==> src/rtl/key_freq_encoder.sv <==
// Key event to frequency-id encoder: tracks up to two held notes and hands each
// changed set to the physics block, waiting for it to adopt one before sending the next.
module key_freq_encoder #(
  parameter int NO_FREQ = 31,
  parameter int MAX_ID  = 24,
  parameter int TIMEOUT = 2000000,
  parameter int TIMER_W = 21
) (
  input  logic       clock,
  input  logic       reset,
  input  logic       key_valid,
  input  logic       key_press,
  input  logic [4:0] key_code,
  input  logic       curr_w0,
  output logic [4:0] freq_id1,
  output logic [4:0] freq_id2,
  output logic       new_f_out,
  output logic       busy
);

  localparam logic [4:0]         NO_ID      = 5'(NO_FREQ);
  localparam logic [4:0]         TOP_ID     = 5'(MAX_ID);
  localparam logic [TIMER_W-1:0] TIMER_LAST = TIMER_W'(TIMEOUT - 1);

  typedef enum logic [1:0] {S_IDLE, S_SEND, S_WAIT} state_t;

  state_t             state_q, state_d;
  logic [4:0]         slot1_q, slot1_d;
  logic [4:0]         slot2_q, slot2_d;
  logic [4:0]         id1_q, id1_d;
  logic [4:0]         id2_q, id2_d;
  logic               sent_bank_q, sent_bank_d;
  logic               new_f_q, new_f_d;
  logic [TIMER_W-1:0] timer_q, timer_d;

  logic code_ok;
  logic in_slot1;
  logic in_slot2;
  logic set_changed;
  logic adopted;
  logic timed_out;

  assign code_ok     = (key_code <= TOP_ID);
  assign in_slot1    = (key_code == slot1_q);
  assign in_slot2    = (key_code == slot2_q);
  assign set_changed = ({slot1_q, slot2_q} != {id1_q, id2_q});
  assign adopted     = (curr_w0 != sent_bank_q);
  assign timed_out   = (timer_q == TIMER_LAST);

  // Held-note set; slot1 is always the older note, so eviction and release shift slot2 up.
  always_comb begin
    slot1_d = slot1_q;
    slot2_d = slot2_q;
    if (key_valid && code_ok) begin
      if (key_press) begin
        if (!in_slot1 && !in_slot2) begin
          if (slot1_q == NO_ID) begin
            slot1_d = key_code;
          end else if (slot2_q == NO_ID) begin
            slot2_d = key_code;
          end else begin
            slot1_d = slot2_q;
            slot2_d = key_code;
          end
        end
      end else if (in_slot1) begin
        slot1_d = slot2_q;
        slot2_d = NO_ID;
      end else if (in_slot2) begin
        slot2_d = NO_ID;
      end
    end
  end

  always_comb begin
    state_d = state_q;
    unique case (state_q)
      S_IDLE:  if (set_changed) state_d = S_SEND;
      S_SEND:  state_d = S_WAIT;
      S_WAIT:  if (adopted || timed_out) state_d = S_IDLE;
      default: state_d = S_IDLE;
    endcase
  end

  // The ids, pulse and bank snapshot are all loaded on the edge that enters SEND.
  always_comb begin
    id1_d       = id1_q;
    id2_d       = id2_q;
    sent_bank_d = sent_bank_q;
    timer_d     = timer_q;
    new_f_d     = 1'b0;
    if (state_q == S_IDLE && set_changed) begin
      id1_d       = slot1_q;
      id2_d       = slot2_q;
      sent_bank_d = curr_w0;
      timer_d     = '0;
      new_f_d     = 1'b1;
    end else if (state_q == S_WAIT) begin
      timer_d = timer_q + 1'b1;
    end
  end

  always_ff @(posedge clock) begin
    if (reset) begin
      state_q     <= S_IDLE;
      slot1_q     <= NO_ID;
      slot2_q     <= NO_ID;
      id1_q       <= NO_ID;
      id2_q       <= NO_ID;
      sent_bank_q <= 1'b0;
      new_f_q     <= 1'b0;
      timer_q     <= '0;
    end else begin
      state_q     <= state_d;
      slot1_q     <= slot1_d;
      slot2_q     <= slot2_d;
      id1_q       <= id1_d;
      id2_q       <= id2_d;
      sent_bank_q <= sent_bank_d;
      new_f_q     <= new_f_d;
      timer_q     <= timer_d;
    end
  end

  always_comb begin
    freq_id1  = id1_q;
    freq_id2  = id2_q;
    new_f_out = new_f_q;
    busy      = (state_q != S_IDLE);
  end

endmodule

==> config.mk <==
export PLATFORM = ihp-sg13g2
export DESIGN_NAME = key_freq_encoder
export DESIGN_NICKNAME = d
export VERILOG_FILES = /design/src/rtl/key_freq_encoder.sv
export SDC_FILE = /design/constraint.sdc
export NUM_CORES = 1
export LEC_CHECK = 0
export BUFFER_PORTS_ARGS = -buffer_cell sg13g2_buf_4
export CORE_ASPECT_RATIO = 1.75
export CORE_MARGIN = 24
export CORE_UTILIZATION = 35
export DETAILED_ROUTE_END_ITERATION = 16
export SYNTH_ARGS = -nofsm -noshare
export SYNTH_HDL_FRONTEND = slang
export SYNTH_SLANG_ARGS = --single-unit
==> constraint.sdc <==
create_clock -name clock -period 2.69 [get_ports clock]
set_clock_uncertainty 0.1 [all_clocks]
set_input_delay 0.538 -clock clock [delete_from_list [all_inputs] [get_ports clock]]
set_output_delay 0.538 -clock clock [all_outputs]
set_load 0.05 [all_outputs]
==> results.cfg, run 1 <==
[timing]
hold_slack_ns = 0.235
rsz0062_at_grt = no
fin_crit_sh_pct = 61.4
report.final.slew_viol_count = 0
tns_ns = 0
finalSetupViolations = 0
finalCriticalPeriod_ns = 1.65
slew_headroom_pct = 85.2
drv_fanout = 0
max_slew.worst_pin.slew_ns = 0.370
hold_viol_final = 0
clock.fmax_mhz = 606

[floorplan]
coreArea_um2 = 12200
dieWidth_um = 133
die_area_um2 = 26300
die-height_um = 197
ioPinCount = 22
row_count = 38
start_util_pct = 36.5
nWellTaps = 0

[detailed_routing]
avgRoutedWirePerCell_um = 22.8
vias = 1754
metal4_length_um = 262
metal3_length_mm = 2.52
drtIter0Drc = 64
avgViaCountPerCell = 5.30
ant_nets = 0
drt_pass1_iterations = 4
highest_layer = Metal4
drc_errors = 0
wirelength_mm = 7.54
metal2_length_mm = 4.75

[yosys]
synth_area_per_cell_um2 = 17.6
synth-seq-cells = 45
synthCells = 253
synth.distinct_cells = 26
syn_area_um2 = 4450
ys_warn_count = 1
synth-seq-area-share_pct = 49.5

[global_routing]
grt_usage_pct = 4.22
grt_max_degree = 9
gr-total-overflow = 0
grt_pass1_wl_mm = 12.2
antenna_found_initial = 0
grt_pass1_vias = 1860

[power]
leakage_nw = 451
p_total_w = 0.00149
p_switching_w = 0.000275
vdd_ir_drop_max_v = 0.00223
sw_frac_of_total_pct = 18.4
power.density_nw_per_um2 = 282
internal_power_w = 0.00122
p_clk_share_pct = 28.1
p_seq_share_pct = 60.4
pwr-share-comb_pct = 11.5

[placement]
gp_routability_congestion = 0.480
dp_hpwl_mm = 6.03
port_buffers = 21

[setup_path]
setup.worst_path.start_class = flop
crit_buf_inv = 2
worstPathRequired_ns = 2.64
cp_max_fo = 7
rr_worst_depth = 8
reg2reg_to = timer_q[8]
path_common_cell = buf_1
worstPathCellList = xor2_1 -> nor4_1 -> nand3_1 -> o21ai_1 -> nand2b_2 -> buf_1 -> buf_1 -> nor2_1
crit_path_end_kind = flop
slowest_delay_ns = 0.32
r2r-start = slot2_q[3]
rrSetupSlack_ns = 1.04
path_class = flop to flop
cp_slowest_cell = o21ai_1
worstPathArrival_ns = 1.60
critPathTopFamily = simple AND/OR/NAND/NOR gates
cp_num_cells = 8

[clocking]
cts_sinks = 45
clkSlewWorstSetupHoldPaths_ns = 0.03
htreeDepth = 3
cts_hold_buf = 0
numCtsBuffers = 9
post_cts_resized = 0
clk_latency_ns = 0.17
clk_path_buf_depth = 2
root_buffer = buf_8
tritoncts = done
cts_setup_buffers = 0

[cells_and_area]
utilization_pct = 43.4
num-nets-final = 340
drive_above_1_share_pct = 9.97
syn2layout_area_growth_pct = 19.0
antennaDiodeCount = 0

[min_path]
worstHoldStart = state_q[0]
holdPathStages = 2
hold_class = flop to flop
worstHoldEndpoint = state_q[1]

[job]
cap_violations = 0

[status]
status = completed
==> power by group through the flow <==
stage / clock, W / combinational (W) / sequential (W)
after global placement: 0 / 0.000172 / 0.000910
after CTS: 0.000431 / 0.000173 / 0.000902
final: 0.000419 / 0.000172 / 0.000902
after floorplan: 0 / 0.000122 / 0.000915
after global routing: 0.000455 / 0.000188 / 0.000904
after detailed placement: 0 / 0.000173 / 0.000910
==> metrics by stage <==
stage               instance area (um^2)  cells  setup slack (ns)
floorplan                           4770    297              1.19
global placement                    5070    319             0.929
detailed placement                  5070    319             0.932
CTS                                 5300    331              1.03
global route                        5300    331             0.898
finish                              5300    331              1.04
==> kinds of logic (layout without fill, tap and decap cells) <==
family | count (synthesis) | in the layout | synth area share [%]
buffers and inverters | 15 | 49 | 2.53
other | 1 | 45 | 0.163
multiplexers | 20 | 20 | 8.15
XOR/XNOR | 42 | 42 | 13.7
flip-flops | 45 | 45 | 49.5
AO/OA/AOI/OAI | 14 | 14 | 2.89
AND/OR/NAND/NOR | 116 | 116 | 23.1
==> worst reg2reg max path: cells and delay by family (launching register included) <==
kind,cells,stage delay [ns]
AND/OR/NAND/NOR,4,0.45
AO/OA/AOI/OAI,1,0.32
buffers and inverters,2,0.31
flip-flops,1,0.23
XOR/XNOR,1,0.12
==> final cells by class <==
type / count / area (um^2)
tie: 45 / 327
fill: 757 / 6900
clock buffer: 9 / 212
clock inverter: 3 / 16.3
sequential: 45 / 2200
multi-input combinational: 192 / 2130
timing repair buffer: 31 / 377
inverter: 6 / 32.7
==> cell usage in the layout (no fill, tap or decap), drive strengths merged <==
| cell type | netlist | routed |
|---|---|---|
| xnor2 | 16 | 16 |
| a21oi | 10 | 10 |
| nand2 | 8 | 8 |
| o21ai | 3 | 3 |
| tiehi | 1 | 45 |
| inv | 6 | 9 |
| and2 | 2 | 2 |
| a22oi | 1 | 1 |
| nand2b | 4 | 4 |
| mux2 | 20 | 20 |
| nor2b | 4 | 4 |
| or2 | 23 | 23 |
| nor3 | 15 | 15 |
| nor2 | 34 | 34 |
| nand4 | 9 | 9 |
| buf | 9 | 40 |
| dfrbpq | 45 | 45 |
| xor2 | 26 | 26 |
| nand3 | 10 | 10 |
| and3 | 2 | 2 |
| nor4 | 4 | 4 |
| nand3b | 1 | 1 |
==> registers in the layout (all words and copies together), names as in the netlist <==
| name | cells |
|---|---|
| timer_q | 21 |
| slot1_q | 5 |
| new_f_out | 1 |
| slot2_q | 5 |
| freq_id1 | 5 |
| state_q | 2 |
| freq_id2 | 5 |
| sent_bank_q | 1 |
==> synth_stat cells, drive strengths merged <==
| cell | n | share of area, % |
|---|---|---|
| nor4 | 4 | 1.2 |
| nand4 | 9 | 2.2 |
| nand3 | 10 | 2.0 |
| o21ai | 3 | 0.61 |
| nor2b | 4 | 0.81 |
| a22oi | 1 | 0.24 |
| and3 | 2 | 0.57 |
| or2 | 23 | 4.7 |
| inv | 6 | 0.73 |
| xor2 | 26 | 8.5 |
| nor3 | 15 | 3.1 |
| nand3b | 1 | 0.29 |
| nand2b | 4 | 0.94 |
| buf | 9 | 1.8 |
| tiehi | 1 | 0.16 |
| mux2 | 20 | 8.1 |
| dfrbpq | 45 | 49 |
| xnor2 | 16 | 5.2 |
| nor2 | 34 | 5.5 |
| a21oi | 10 | 2.0 |
| and2 | 2 | 0.41 |
| nand2 | 8 | 1.3 |
==> metal layers <==
| metal | vias to the layer above | track usage (%) |
|---|---|---|
| Metal1 | 997 | - |
| Metal2 | 733 | 12.2 |
| Metal3 | 24 | 5.14 |
| Metal4 | 0 | 0.400 |
| Metal5 | - | 0 |
==> worst max path at each step <==
| stage | from | endpoint | slack, ns |
|---|---|---|---|
| floorplan | key_code[1] | slot2_q[0] | 1.19 |
| global placement | key_code[3] | slot1_q[3] | 0.93 |
| detailed placement | key_code[3] | slot1_q[3] | 0.93 |
| CTS | slot1_q[3] | timer_q[8] | 1.03 |
| global route | slot1_q[3] | timer_q[8] | 0.90 |
| finish | slot2_q[3] | timer_q[8] | 1.04 |
Note: power is estimated with default switching activity, not from simulation.
==> run 2, diff against run 1 <==
ABC_AREA = 1   (was default)
clock period = 1.4 ns   (was 2.69 ns; I/O delays follow)
==> results.cfg, run 2 <==
[global_routing]
antenna_found_initial = 0
grt-busiest-layer = Metal2
grt_use_metal2_pct = 14.4
grt_usage_pct = 4.77
gr-total-overflow = 0
gr-usage-metal3_pct = 5.78
grt_max_degree = 9
grt_pass1_vias = 2104
grt.metal4_usage_pct = 0
grt_pass1_wl_mm = 13.3

[setup_path]
worstPathRequired_ns = 1.35
cp_max_fo = 4
worstPathCellList = nand2_2 -> nor2b_2 -> nand4_1 -> nor3_2 -> nand4_1 -> nor3_2 -> nand4_1 -> nor3_2 -> nand2_2 -> nand2b_2 -> nor2b_2
crit_buf_inv = 0
path_class = flop to flop
cp_slowest_cell = dfrbpq_1
crit_path_end_kind = flop
setup.worst_path.start_class = flop
slowest_delay_ns = 0.19
critPathTopFamily = simple AND/OR/NAND/NOR gates
worstPathArrival_ns = 1.52

[floorplan]
row_count = 37
die-height_um = 193
start_util_pct = 36.3
dieWidth_um = 131
coreArea_um2 = 11500
ioPinCount = 22
nWellTaps = 0
die_area_um2 = 25200

[timing]
fin_crit_sh_pct = 112
finalSetupViolations = 7
report.final.slew_viol_count = 0
hold_viol_final = 0
drv_fanout = 0
clock.fmax_mhz = 639
finalCriticalPeriod_ns = 1.56
rsz0062_at_grt = yes
max_slew.worst_pin.slew_ns = 0.238
setup_ws_ns = -0.164
slew_headroom_pct = 90.5

[yosys]
synth-seq-cells = 45
synth_area_leaders = dfrbpq_1 53%, inv_1 6.8%, a22oi_1 6.2%
syn_area_um2 = 4190
synth_ff_type = dfrbpq_1
synth_area_per_cell_um2 = 15.0
yosysTopAreaCellShare_pct = 52.7
synthMuxAreaShare_pct = 0
synthSimpleGateAreaFrac_pct = 23.1
synth_top_area_cell = dfrbpq_1
synth_comb_area_leader = simple AND/OR/NAND/NOR gates
synth.distinct_cells = 24
synth-seq-area-share_pct = 52.7
synth_common_cells = 52 x inv_1, 45 x dfrbpq_1, 32 x nor2_1, 25 x nand2_1, 24 x a22oi_1
yosysMostFrequentCell = inv_1
synth_compound_area_share_pct = 12.9
synthCells = 279
ys_warn_count = 1
synth_xor_xnor_area_share_pct = 3.12

[clocking]
htreeDepth = 3
clk_path_buf_depth = 2
clk_latency_ns = 0.17
tritoncts = done
root_buffer = buf_8
clkSlewWorstSetupHoldPaths_ns = 0.03
cts_sinks = 45
numCtsBuffers = 9

[cells_and_area]
syn2layout_area_growth_pct = 37.1
largest_reg_flops = 21
layout_common_cells = 47 x buf_1, 45 x tiehi, 42 x inv_1
multi_input_area_um2 = 1790
final_common_cell = buf_1
antennaDiodeCount = 0
n_fill_cell = 705
drive_above_1_share_pct = 27.5
num-nets-final = 423
register_area_um2 = 2230
stdcell_count = 414
top_register = timer_q

[placement]
pre_cts_ws_ns = -0.193
port_buffers = 21
placed_cells = 393
gp_routability_congestion = 0.495
dp_hpwl_mm = 6.52

[job]
cap_violations = 0

[power]
leakage_nw = 389
vdd_ir_drop_max_v = 0.00630
power.density_nw_per_um2 = 584

[detailed_routing]
drt_pass1_iterations = 4
vias = 2189
drtIter0Drc = 129
avgRoutedWirePerCell_um = 20.4
ant_nets = 0
avgViaCountPerCell = 5.29
wirelength_mm = 8.46
drc_errors = 0

[min_path]
hold_class = primary input to flop

[status]
status = complete, but fails checks
violations = negative setup slack
==> run 2: changes by cell type after synthesis, moves of 7 or more <==
cell     previous run  this run
a22oi_1             1        24
inv_1               6        52
xor2_1             26         0
or2_1              22         0
nand2_1             8        25
nor3_1             15        22
mux2_1             20         0
o21ai_1             3        18
xnor2_1            16         9
==> run 2: cells by family (layout without fill, tap and decap cells) <==
family	after synthesis	count (layout)
other	1	45
XOR/XNOR	9	9
flip-flops	45	45
buffers and inverters	59	150
AND/OR/NAND/NOR	110	110
AO/OA/AOI/OAI	55	55
==> run 2: through the flow <==
stage	instance area, um^2	util [%]	TNS [ns]	power (W)	hold WS (ns)
after global placement	5200	45.1	-0.949	0.00248	0.197
after floorplan	4510	-	-0.699	0.00223	0.170
after CTS	5490	47.6	-0.909	0.00331	0.139
final	5740	49.7	-0.690	0.00335	0.151
after global routing	5740	49.7	-1.92	0.00350	0.144
after detailed placement	5200	45.1	-1.59	0.00249	0.205
==> run 2: final timing paths <==
kind               start  slack, ns          end  depth (start not counted)
max           timer_q[0]      -0.16  timer_q[20]                         11
min                reset       0.15   state_q[1]                          2
min reg2reg  timer_q[17]       0.22  timer_q[17]                          2
max reg2reg   timer_q[0]      -0.16  timer_q[20]                         11
==> run 2: repair_timing <==
| item | CTS | global route |
|---|---|---|
| hold buffers | 0 | 0 |
| setup buffers | 5 | 7 |
| endpoints found under the setup margin | 23 | 42 |
| resized for setup | 11 | 60 |
| pin swaps | 7 | 18 |
==> run 2: layout make-up <==
class,instances,share of cell area [%]
clock inverters,3,0.284
clock buffers,9,3.70
repair buffers,85,14.7
tie cells,45,5.69
flip-flops and latches,45,38.9
inverters,53,5.59
multi-input cells,174,31.1
==> run 2: power breakdown <==
| group | switching [W] | internal, W |
|---|---|---|
| Clock | 0.000322 | 0.000479 |
| Sequential | 0.0000583 | 0.00181 |
| Combinational | 0.000410 | 0.000268 |
==> run 2: metal layers <==
| metal | vias to the layer above | wire length (um) |
|---|---|---|
| Metal1 | 1194 | - |
| Metal2 | 920 | 5210 |
| Metal3 | 75 | 2800 |
| Metal4 | 0 | 448 |
| Metal5 | - | 0 |
==> run 3, diff against run 2 <==
CELL_PAD_IN_SITES_DETAIL_PLACEMENT = 1   (was default)
CELL_PAD_IN_SITES_GLOBAL_PLACEMENT = 2   (was default)
CTS_CLUSTER_DIAMETER = 30   (was default)
PLACE_DENSITY_LB_ADDON = 0.25   (was default)
==> results.cfg, run 3 (synthesis gave the netlist of run 2 again) <==
[cells_and_area]
top_register = timer_q
antennaDiodeCount = 0
largest_reg_flops = 21
drive_above_1_share_pct = 29.4
syn2layout_area_growth_pct = 46.8
num-nets-final = 451
n_fill_cell = 824
layout_common_cells = 70 x buf_1, 45 x inv_1, 45 x tiehi
final_common_cell = buf_1

[setup_path]
cp_max_fo = 4
r2r-start = timer_q[3]
rrSetupSlack_ns = -0.20
setup.worst_path.start_class = flop
crit_path_end_kind = flop
worstPathArrival_ns = 1.56
rr_worst_depth = 11
reg2reg_to = timer_q[20]
path_class = flop to flop
worstPathRequired_ns = 1.36

[timing]
max_slew.worst_pin.slew_ns = 0.221
setup_ws_ns = -0.201
fin_crit_sh_pct = 114
finalSetupViolations = 12
report.final.slew_viol_count = 0
hold_viol_final = 0
slew_headroom_pct = 91.2
rsz0062_at_grt = yes
finalCriticalPeriod_ns = 1.60
clock.fmax_mhz = 625
drv_fanout = 0

[clocking]
numCtsBuffers = 9
clk_path_buf_depth = 2
tritoncts = done
cts_sinks = 45
clkSlewWorstSetupHoldPaths_ns = 0.03
root_buffer = buf_8
clk_latency_ns = 0.17
htreeDepth = 3

[floorplan]
start_util_pct = 36.3
nWellTaps = 0
die-height_um = 193
ioPinCount = 22
row_count = 37
dieWidth_um = 131
die_area_um2 = 25200
coreArea_um2 = 11500

[placement]
pre_cts_ws_ns = -0.203
gp_routability_congestion = 0.487
port_buffers = 21
dp_hpwl_mm = 7.46

[detailed_routing]
avgViaCountPerCell = 5.19
drtIter0Drc = 154
wirelength_mm = 10.1
ant_nets = 0
vias = 2295
avgRoutedWirePerCell_um = 22.8
drt_pass1_iterations = 4
drc_errors = 0

[global_routing]
gr-total-overflow = 0
grt_usage_pct = 5.60
grt_pass1_vias = 2356
grt_pass1_wl_mm = 15.4
antenna_found_initial = 0
grt_max_degree = 9

[power]
leakage_nw = 329
vdd_ir_drop_max_v = 0.00458
p_total_w = 0.00359
power.density_nw_per_um2 = 583

[status]
violations = negative setup slack
status = complete, but fails checks

[min_path]
worstHoldStart = curr_w0
worstHoldEndpoint = sent_bank_q
holdPathStages = 3
hold_class = primary input to flop

[job]
cap_violations = 0
[run 3: cell types whose count changed in the layout (fill, tap and decap cells not counted)]
cell | before | now
inv_2 | 12 | 9
a21oi_2 | 6 | 11
nor3_1 | 12 | 6
buf_8 | 11 | 17
dfrbpq_1 | 30 | 34
nor2_1 | 29 | 22
buf_4 | 24 | 22
buf_16 | 0 | 1
dfrbpq_2 | 15 | 11
nor2_2 | 4 | 11
a21oi_1 | 7 | 2
nor3_2 | 13 | 19
inv_1 | 42 | 45
buf_1 | 47 | 70
[run 3: timing repair]
action | in CTS | in global routing
cloned | 0 | 0
hold buffers | 0 | 0
setup buffers | 16 | 21
gates resized for setup | 18 | 77
pin swaps | 8 | 20
setup endpoints to repair | 38 | 43
hold endpoints to repair | 0 | 0
[run 3: per-layer routing]
| metal | GRT usage (%) | part of all wire, % | vias to the layer above | routed length, um |
|---|---|---|---|---|
| Metal1 | - | - | 1247 | - |
| Metal5 | 0 | 0 | - | 0 |
| Metal2 | 17.4 | 65 | 997 | 6490 |
| Metal4 | 0 | 4.6 | 0 | 465 |
| Metal3 | 6.49 | 31 | 51 | 3100 |
[run 3: worst max path at each step]
stage	startpoint	end	cells after the start
floorplan	state_q[1]	timer_q[20]	11
detailed placement	timer_q[4]	timer_q[20]	11
global placement	timer_q[4]	timer_q[20]	11
CTS	timer_q[1]	timer_q[20]	11
finish	timer_q[3]	timer_q[20]	11
global route	timer_q[3]	timer_q[20]	11
[run 3: cell type report]
type                            count  area (um^2)  area share (%)
Timing Repair Buffer              113         1170            19.0
Multi-Input combinational cell    174         1880            30.6
Sequential cell                    45         2220            36.2
Clock inverter                      3         16.3           0.266
Tie cell                           45          327            5.31
Inverter                           53          316            5.13
Clock buffer                        9          212            3.45
[run 3: metrics by stage]
| step | utilization (%) | instance area (um^2) | setup TNS [ns] | hold WS, ns | cells |
|---|---|---|---|---|---|
| floorplan | - | 4510 | -0.699 | 0.170 | 323 |
| global placement | 45.6 | 5270 | -2.42 | 0.196 | 403 |
| detailed placement | 45.6 | 5270 | -3.26 | 0.200 | 403 |
| CTS | 49.1 | 5670 | -1.00 | 0.173 | 429 |
| global route | 53.3 | 6150 | -4.13 | 0.157 | 442 |
| finish | 53.3 | 6150 | -0.937 | 0.176 | 442 |
[run 3: worst max-delay path, cell delays in order, from the launching register on]
cell and delay, ns:
dfrbpq_1 0.20, nand2_2 0.06, inv_1 0.05, nand4_1 0.15, nor3_2 0.11, nand4_1 0.18, nor3_2 0.12, nand4_1 0.15
nor3_2 0.16, nand2_2 0.08, nand2b_2 0.04, nor2b_2 0.09
[run 3: power breakdown]
| part | total (W) | switching (W) | internal (W) |
|---|---|---|---|
| logic | 0.000914 | 0.000503 | 0.000411 |
| registers | 0.00186 | 0.0000496 | 0.00181 |
| clock network | 0.000813 | 0.000334 | 0.000479 |
